==> src/rtl/reg_addr_sequencer_if.sv <==
// Handshake bundle between the control unit, the address sequencer and the
// register-file port select. The master side issues operations and acts as the
// downstream consumer (ready); the slave side is the sequencer itself.
interface reg_addr_sequencer_if #(
  parameter int AW  = 4,
  parameter int IRW = 32
);
  logic           start;
  logic [1:0]     mode;
  logic [IRW-1:0] ir;
  logic [AW-1:0]  px;
  logic           ready;
  logic           busy;
  logic           out_valid;
  logic [AW-1:0]  out_addr;
  logic           out_last;
  logic           done;
  logic [AW:0]    out_count;

  modport master (
    output start, mode, ir, px, ready,
    input  busy, out_valid, out_addr, out_last, done, out_count
  );

  modport slave (
    input  start, mode, ir, px, ready,
    output busy, out_valid, out_addr, out_last, done, out_count
  );
endinterface

==> src/rtl/reg_addr_sequencer.sv <==
// Register-file address source for the control unit. Single-address modes
// emit one beat (IR field, IR field plus offset, or a fixed PC index); list
// mode walks the IR register bitmap lowest index first, one address per
// accepted beat, and finishes with a one-cycle done pulse carrying the beat
// count.
module reg_addr_sequencer #(
  parameter int            AW       = 4,
  parameter int            IRW      = 32,
  parameter logic [AW-1:0] CONST_PC = AW'(15)
) (
  input logic                clk,
  input logic                reset,
  reg_addr_sequencer_if.slave bus
);

  localparam int NREG = 1 << AW;

  typedef enum logic [1:0] {
    IDLE = 2'd0,
    EMIT = 2'd1,
    DONE = 2'd2
  } state_t;

  localparam logic [1:0] MODE_FIELD  = 2'd0;
  localparam logic [1:0] MODE_OFFSET = 2'd1;
  localparam logic [1:0] MODE_CONST  = 2'd2;
  localparam logic [1:0] MODE_LIST   = 2'd3;

  state_t          state_q, state_d;
  logic [AW-1:0]   addr_q, addr_d;
  logic            last_q, last_d;
  logic [NREG-1:0] list_q, list_d;
  logic [AW:0]     count_q, count_d;
  logic [NREG-1:0] remaining;
  logic            accept;

  // Index of the lowest set bit; zero when the vector is empty.
  function automatic logic [AW-1:0] lowest_index(input logic [NREG-1:0] v);
    logic [AW-1:0] idx;
    idx = '0;
    for (int i = NREG - 1; i >= 0; i--) begin
      if (v[i]) idx = AW'(i);
    end
    return idx;
  endfunction

  // True when exactly one bit of the vector is set.
  function automatic logic single_bit(input logic [NREG-1:0] v);
    return (v != '0) && ((v & (v - NREG'(1))) == '0);
  endfunction

  assign accept = (state_q == EMIT) && bus.ready;

  // Next-state and next-datapath logic: capture on start, advance on accept.
  always_comb begin
    state_d   = state_q;
    addr_d    = addr_q;
    last_d    = last_q;
    list_d    = list_q;
    count_d   = count_q;
    remaining = list_q & ~(NREG'(1) << addr_q);

    case (state_q)
      IDLE: begin
        if (bus.start) begin
          count_d = '0;
          list_d  = '0;
          last_d  = 1'b1;
          state_d = EMIT;
          case (bus.mode)
            MODE_FIELD:  addr_d = bus.ir[16 +: AW];
            MODE_OFFSET: addr_d = bus.ir[12 +: AW] + bus.px;
            MODE_CONST:  addr_d = CONST_PC;
            MODE_LIST: begin
              list_d = bus.ir[NREG-1:0];
              if (bus.ir[NREG-1:0] == '0) begin
                state_d = DONE;
                last_d  = 1'b0;
              end else begin
                addr_d = lowest_index(bus.ir[NREG-1:0]);
                last_d = single_bit(bus.ir[NREG-1:0]);
              end
            end
            default: addr_d = addr_q;
          endcase
        end
      end

      EMIT: begin
        if (accept) begin
          count_d = count_q + (AW+1)'(1);
          if (last_q) begin
            list_d  = '0;
            last_d  = 1'b0;
            state_d = DONE;
          end else begin
            list_d = remaining;
            addr_d = lowest_index(remaining);
            last_d = single_bit(remaining);
          end
        end
      end

      DONE: begin
        state_d = IDLE;
      end

      default: begin
        state_d = IDLE;
      end
    endcase
  end

  // State and datapath registers; reset aborts any operation in flight.
  always_ff @(posedge clk or posedge reset) begin
    if (reset) begin
      state_q <= IDLE;
      addr_q  <= '0;
      last_q  <= 1'b0;
      list_q  <= '0;
      count_q <= '0;
    end else begin
      state_q <= state_d;
      addr_q  <= addr_d;
      last_q  <= last_d;
      list_q  <= list_d;
      count_q <= count_d;
    end
  end

  assign bus.busy      = (state_q != IDLE);
  assign bus.out_valid = (state_q == EMIT);
  assign bus.out_addr  = addr_q;
  assign bus.out_last  = last_q && (state_q == EMIT);
  assign bus.done      = (state_q == DONE);
  assign bus.out_count = count_q;

  // Only a few instruction fields are decoded; the rest are deliberately ignored.
  logic unused_ir_bits;
  assign unused_ir_bits = ^bus.ir;

endmodule

==> src/flat_wrapper.sv <==
// flat-port wrapper written by rule: the top's interface ports become plain ports
module reg_addr_sequencer_flat 
#(
  parameter int            AW       = 4,
  parameter int            IRW      = 32,
  parameter logic [AW-1:0] CONST_PC = AW'(15)
)
  (clk, reset, bus_start, bus_mode, bus_ir, bus_px, bus_ready, bus_busy, bus_out_valid, bus_out_addr, bus_out_last, bus_done, bus_out_count);
  reg_addr_sequencer_if #(.AW(AW), .IRW(IRW)) bus_i ();
  input logic clk;
  input logic reset;
  input wire logic [$bits(bus_i.start)-1:0] bus_start;
  input wire logic [$bits(bus_i.mode)-1:0] bus_mode;
  input wire logic [$bits(bus_i.ir)-1:0] bus_ir;
  input wire logic [$bits(bus_i.px)-1:0] bus_px;
  input wire logic [$bits(bus_i.ready)-1:0] bus_ready;
  output wire logic [$bits(bus_i.busy)-1:0] bus_busy;
  output wire logic [$bits(bus_i.out_valid)-1:0] bus_out_valid;
  output wire logic [$bits(bus_i.out_addr)-1:0] bus_out_addr;
  output wire logic [$bits(bus_i.out_last)-1:0] bus_out_last;
  output wire logic [$bits(bus_i.done)-1:0] bus_done;
  output wire logic [$bits(bus_i.out_count)-1:0] bus_out_count;
  assign bus_i.start = bus_start;
  assign bus_i.mode = bus_mode;
  assign bus_i.ir = bus_ir;
  assign bus_i.px = bus_px;
  assign bus_i.ready = bus_ready;
  assign bus_busy = bus_i.busy;
  assign bus_out_valid = bus_i.out_valid;
  assign bus_out_addr = bus_i.out_addr;
  assign bus_out_last = bus_i.out_last;
  assign bus_done = bus_i.done;
  assign bus_out_count = bus_i.out_count;
  reg_addr_sequencer #(.AW(AW), .IRW(IRW), .CONST_PC(CONST_PC)) u_core (.clk(clk), .reset(reset), .bus(bus_i));
endmodule
==> config.mk <==
export PLATFORM = ihp-sg13g2
export DESIGN_NAME = reg_addr_sequencer_flat
export DESIGN_NICKNAME = d
export VERILOG_FILES = /design/src/rtl/reg_addr_sequencer_if.sv /design/src/rtl/reg_addr_sequencer.sv /design/src/flat_wrapper.sv
export SDC_FILE = /design/constraint.sdc
export NUM_CORES = 1
export LEC_CHECK = 0
export ABC_AREA = 1
export BUFFER_PORTS_ARGS = -buffer_cell sg13g2_buf_1
export CAP_MARGIN = 25
export CORE_MARGIN = 22
export CORE_UTILIZATION = 45
export CTS_BUF_LIST = sg13g2_buf_4 sg13g2_buf_8
export DETAILED_ROUTE_END_ITERATION = 8
export PLACE_DENSITY = 0.64
export SYNTH_ARGS = -nofsm -noshare
export SYNTH_HDL_FRONTEND = slang
export SYNTH_SLANG_ARGS = --single-unit
==> constraint.sdc <==
create_clock -name clk -period 2.5 [get_ports clk]
set_clock_uncertainty 0.05 [all_clocks]
set_input_delay 0.25 -clock clk [delete_from_list [all_inputs] [get_ports clk]]
set_output_delay 0.25 -clock clk [all_outputs]
set_load 0.01 [all_outputs]
==> run metrics, run 1 <==
ANT cells 0; startpoint types register; share of post-route cells with drive strength above 1 0.0929; Period minus WS final 1770 ps; gr busiest metal Metal2; nets@finish 464; Yosys reg bits 28; post-synth top area share 0.323; Worst-Skew Late Latency 200 ps; postcts setup bufs 0; post-synthesis net count 407; post-synth top area cell dfrbpq_1; Worst IR Drop VDD 5680 uV; first-pass GRT wire length 14800 um; Clk pin slew, worst setup/hold paths 50 ps; Vias per Instance 5.76; dpl hpwl 7710 um; I/O Buffers 42; Slew @ Worst Pin 548 ps; Register-to-Register Path Depth 12; CP max FO 8; hold buffers post-CTS 0; Finished Cell Area 4660 um2; max-fanout violation count 0; DRT iter0 DRCs 119; Final WS setup 733 ps; reg2reg end u_core.last_q; Die Y-Extent 141 um; I/O pin cnt 55; GR Util Metal4 0; fmax 566 MHz; Worst Path Arrival 1800 ps; # rows 25; commonest non-fill, non-tap cell in the layout nand2_1; DR pass1 iterations 4; # H-tree levels 2; pin count of the biggest net entering global routing 9; outcome finished, final reports clean; Pleak 0.289 uW; setup TNS 0 ps; Synth area leaders dfrbpq_1 (32%), nand2_1 (12%), inv_1 (8.3%), a21oi_1 (6.4%), nor2_1 (5.6%); Yosys cell types 28; Max Slew Vio Count 0; CP Class register to register; R2R Path Start u_core.bus.out_addr[3]; unrepaired setup endpoints after global routing false; tap cells 0; Initial Util 0.463; Die X 141 um; Final Cycle Share 0.707; Avg WL per Cell 21.6 um; GP Congestion 0.506; Layout Utilization 0.509; core area 9160 um2; grt total ovfl 0; CTS sink cnt 28; commonest non-fill, non-tap cells in the layout nand2_1 (69), inv_1 (65), buf_1 (58); final hold slack 201 ps; grt Metal3 use 0.101; total CTS buffers 5; Avg Cell Area, Syn 11.6 um2; R2R Setup Slk 730 ps; register area 1370 um2; grt Metal2 use 0.165; Hold Path End u_core.bus.out_count[0]; synth warn 1; Hold Startpoint bus_ready; CP required 2530 ps; Final setup viols 0; post-CTS sizing 0; Routed Antenna Nets 0; CTS Buffer Depth 2; Post-Syn Instances 365; root buf cell buf_4; DRC violations left 0; via count of the routed design 2420; post-synthesis cell area 4240 um2; Total GRT Usage 0.0645; pre-CTS setup slack 729 ps; Routed WL 9060 um; final count of hold timing violations 0; pwr dens 486 nW/um2; Rel. slew slack 0.781; CP endpoint kind register; sequential fraction of the synthesis area 0.323; hold path cells 3; Area Overhead vs Synth 9.84%; area occupied by multi-input gates 2380 um2; Cell Area, Placed 4590 um2; Max Cap Violations 0; CTS tree done; worst min path class input port to register; vias in the first global route 2490; initial antenna violation count 0; Fillers 595; Die Area 19900 um2
==> flip-flops by register name, indices dropped and copies added (netlist names) <==
signal,cells
u_core.bus.out_addr,4
u_core.bus.out_count,5
u_core.last_q,1
u_core.list_q,16
u_core.state_q,2
==> metrics by stage <==
step	instances	total power, uW
after floorplan	365	1820
after global placement	415	2090
after detailed placement	415	2100
after CTS	420	2260
after global routing	420	2440
final	420	2260
==> critical path: stages (launching register included) <==
cell,delay [ps]
dfrbpq_1,260
inv_2,90
buf_1,240
a21oi_2,140
nor2_1,90
inv_2,60
nand2_1,50
nand4_1,130
nor4_1,160
nand3_1,100
nor3_1,130
nand3_1,100
nand2_1,50
==> synth_stat cells <==
cell type / instances
a21o_1: 1
nor3_2: 4
inv_2: 6
a22oi_1: 11
nor3_1: 7
and2_1: 1
buf_8: 1
nand2b_1: 7
nor2b_1: 9
xnor2_1: 3
buf_1: 6
nand2_1: 69
buf_2: 1
nand2_2: 3
nor4_1: 3
nor2_2: 8
nand4_1: 6
a21oi_1: 30
inv_1: 65
o21ai_1: 25
a21oi_2: 11
nand3_1: 11
xor2_1: 2
nand3b_1: 2
a221oi_1: 10
nor2_1: 33
dfrbpq_1: 28
inv_4: 2
==> worst max-delay path by stage <==
stage,endpoint,start
detailed placement,u_core.bus.out_addr[3],bus_ir[14]
global placement,u_core.bus.out_addr[3],bus_ir[14]
floorplan,u_core.last_q,u_core.bus.out_addr[0]
CTS,u_core.last_q,u_core.bus.out_addr[3]
finish,u_core.last_q,u_core.bus.out_addr[3]
global route,u_core.last_q,u_core.bus.out_addr[3]
==> report_power, final <==
part           internal (uW)  switching (uW)
clock network           74.0            90.0
registers                907            81.7
logic                    373             737
total                   1350             909
==> routing by layer <==
metal / part of all wire / wire (um) / vias up
Metal4: 0.017 / 155 / 0
Metal3: 0.43 / 3910 / 37
Metal2: 0.55 / 5000 / 1065
Metal1: - / - / 1318
Metal5: 0 / 0 / -
==> kinds of logic (layout without fill, tap and decap cells) <==
group | after synthesis | count (layout) | share of synthesized area
and+or+nand+nor | 163 | 163 | 0.322
AOI/OAI and AO/OA | 88 | 88 | 0.221
buffers and inverters | 81 | 136 | 0.117
DFF | 28 | 28 | 0.323
xor gates and xnor gates | 5 | 5 | 0.0171
==> cell type report <==
class / count / area share
multi-input cells: 256 / 0.510
clock buffers: 5 / 0.0156
repair buffers: 58 / 0.0903
flip-flops and latches: 28 / 0.294
inverters: 73 / 0.0900
(Power assumes the default switching activity.)
==> inputs of run 2 (changes only) <==
- clock period: 2.5 -> 1.75 ns (I/O delays scaled with it)
==> run 2 against run 1 <==
Effect of this change: first-iteration DRC count is 13% lower; final area is 2.7% higher; power is 45% higher; die area stayed put; utilization is 1.4 points higher; maximum frequency is 11% higher; via count is 3.3% higher.
==> run metrics, run 2 (synthesis results as in run 1) <==
tap cells 0 (unchanged); Max Slew Vio Count 0 (unchanged); commonest non-fill, non-tap cells in the layout buf_1 (71), nand2_1 (69), inv_1 (64); setup TNS 0 ps (unchanged); Worst Path Arrival 1620 ps (-180 ps); CP required 1780 ps (-750 ps); Vias per Instance 5.75 (-0.26%); reg2reg end u_core.last_q; Die X 141 um (unchanged); Largest register FFs 16 (unchanged); Final WS setup 159 ps (-574 ps); Rel. slew slack 0.783 (+0.00177); initial antenna violation count 0 (unchanged); Max Cap Violations 0 (unchanged); CP max FO 8 (unchanged); I/O pin cnt 55 (unchanged); R2R Path Start u_core.bus.out_addr[2]; final count of hold timing violations 0 (unchanged); CTS sink cnt 28 (unchanged); CP most frequent cell inv_2; hold buffers post-CTS 0 (unchanged); dpl hpwl 8110 um (+5.2%); core area 9160 um2 (unchanged); Worst setup startpoint u_core.bus.out_addr[2]; cell family with most CP delay simple AND/OR/NAND/NOR gates; root buf cell buf_4; CP endpoint u_core.last_q; outcome finished, final reports clean; Initial Util 0.463 (unchanged); number of buffers and inverters on the critical path 4 (+1); R2R Setup Slk 160 ps (-570 ps); slowest CP cell dfrbpq_1; max incr delay on CP 190 ps (-70 ps); Top reg by flops u_core.list_q; Layout Utilization 0.522 (+0.0139); DR pass1 iterations 4 (unchanged); commonest non-fill, non-tap cell in the layout buf_1; CP endpoint kind register; Worst IR Drop VDD 5180 uV (-8.9%); nets@finish 479 (+3.2%); pwr dens 684 nW/um2 (+41%); CTS tree done; Die Y-Extent 141 um (unchanged); Final setup viols 0 (unchanged); Worst-Skew Late Latency 190 ps (about the same); Total GRT Usage 0.0675 (+0.00297); via count of the routed design 2500 (+3.3%); DRC violations left 0 (unchanged); Pleak 0.283 uW (-2.0%); Die Area 19900 um2 (unchanged); Clk pin slew, worst setup/hold paths 50 ps (about the same); vias in the first global route 2578 (+3.5%); pre-CTS setup slack 90.5 ps (-638 ps); ANT cells 0 (unchanged); area occupied by multi-input gates 2380 um2 (+0.15%); fmax 629 MHz (+11%); share of post-route cells with drive strength above 1 0.103 (+0.0106); startpoint types register; unrepaired setup endpoints after global routing false; I/O Buffers 42 (unchanged); WP depth 15 (+3); CTS Buffer Depth 2 (unchanged); DRT iter0 DRCs 103 (-13%); register area 1380 um2 (+0.26%); first-pass GRT wire length 15300 um (+3.5%); max-fanout violation count 0 (unchanged); post-CTS sizing 0 (unchanged); worst min path class input port to register; GP Congestion 0.493 (-2.6%); Final Cycle Share 0.909 (+0.202); Avg WL per Cell 21.4 um (-0.76%); Routed Antenna Nets 0 (unchanged); Period minus WS final 1590 ps (-176 ps); Critical Path, Cell by Cell buf_4, nand3_1, inv_2, a21oi_2, nor2_2, nand2_1, inv_2, nand2_2, inv_2, o21ai_1, a21oi_1, a21oi_1, nor3_1, nand3_1, nand2_1; hold path cells 3 (unchanged); total CTS buffers 5 (unchanged); Register-to-Register Path Depth 15 (+3); Fillers 598 (+0.50%); Routed WL 9320 um (+2.8%); Hold Startpoint bus_ready; postcts setup bufs 0 (unchanged); grt total ovfl 0 (unchanged); Slew @ Worst Pin 544 ps (-4.42 ps); Area Overhead vs Synth 12.8%; pin count of the biggest net entering global routing 9 (unchanged); # H-tree levels 2 (unchanged); # rows 25 (unchanged); CP Class register to register
run 2: cell count changes in the layout (fill, tap and decap cells not counted), sizes merged:
cell / previous run / this run
buf: 63 / 78
run 2: layout make-up:
class                           count  area share
Timing Repair Buffer               73       0.113
Inverter                           73      0.0879
Clock buffer                        5      0.0152
Multi-Input combinational cell    256       0.497
Sequential cell                    28       0.287
run 2: how the worst min path moves through the flow:
stage | end | slack, ps
after CTS | u_core.bus.out_count[0] | 120
after floorplan | u_core.list_q[15] | 220
final | u_core.bus.out_count[0] | 130
after global routing | u_core.bus.out_count[0] | 120
after detailed placement | u_core.list_q[14] | 230
after global placement | u_core.list_q[14] | 230
run 2: through the flow:
stage / total power, uW / hold WS [ps] / instance area, um2 / cells
final: 3270 / 129 / 4790 / 435
after global routing: 3540 / 121 / 4790 / 435
after CTS: 3270 / 122 / 4770 / 435
after detailed placement: 3040 / 233 / 4700 / 430
after global placement: 3010 / 232 / 4700 / 430
after floorplan: 2590 / 216 / 4240 / 365
run 2: routing by layer:
metal   vias up  GRT usage  wire [um]
Metal5        -          0          0
Metal4        0          0        208
Metal3       37      0.104       4030
Metal2     1110      0.175       5080
Metal1     1353          -          -
run 2: worst reg2reg max path: stages, from the launching register on:
cell      delay [ps]
dfrbpq_1         190
buf_4            120
nand3_1          170
inv_2             70
a21oi_2           80
nor2_2            80
nand2_1           70
inv_2             50
nand2_2           70
inv_2             40
o21ai_1           70
a21oi_1           90
a21oi_1           50
nor3_1           120
nand3_1          100
nand2_1           60
run 2: where the power goes:
group | total (uW) | internal, uW | switching (uW)
clock | 229 | 106 | 123
sequential | 1410 | 1300 | 109
combinational | 1630 | 562 | 1070
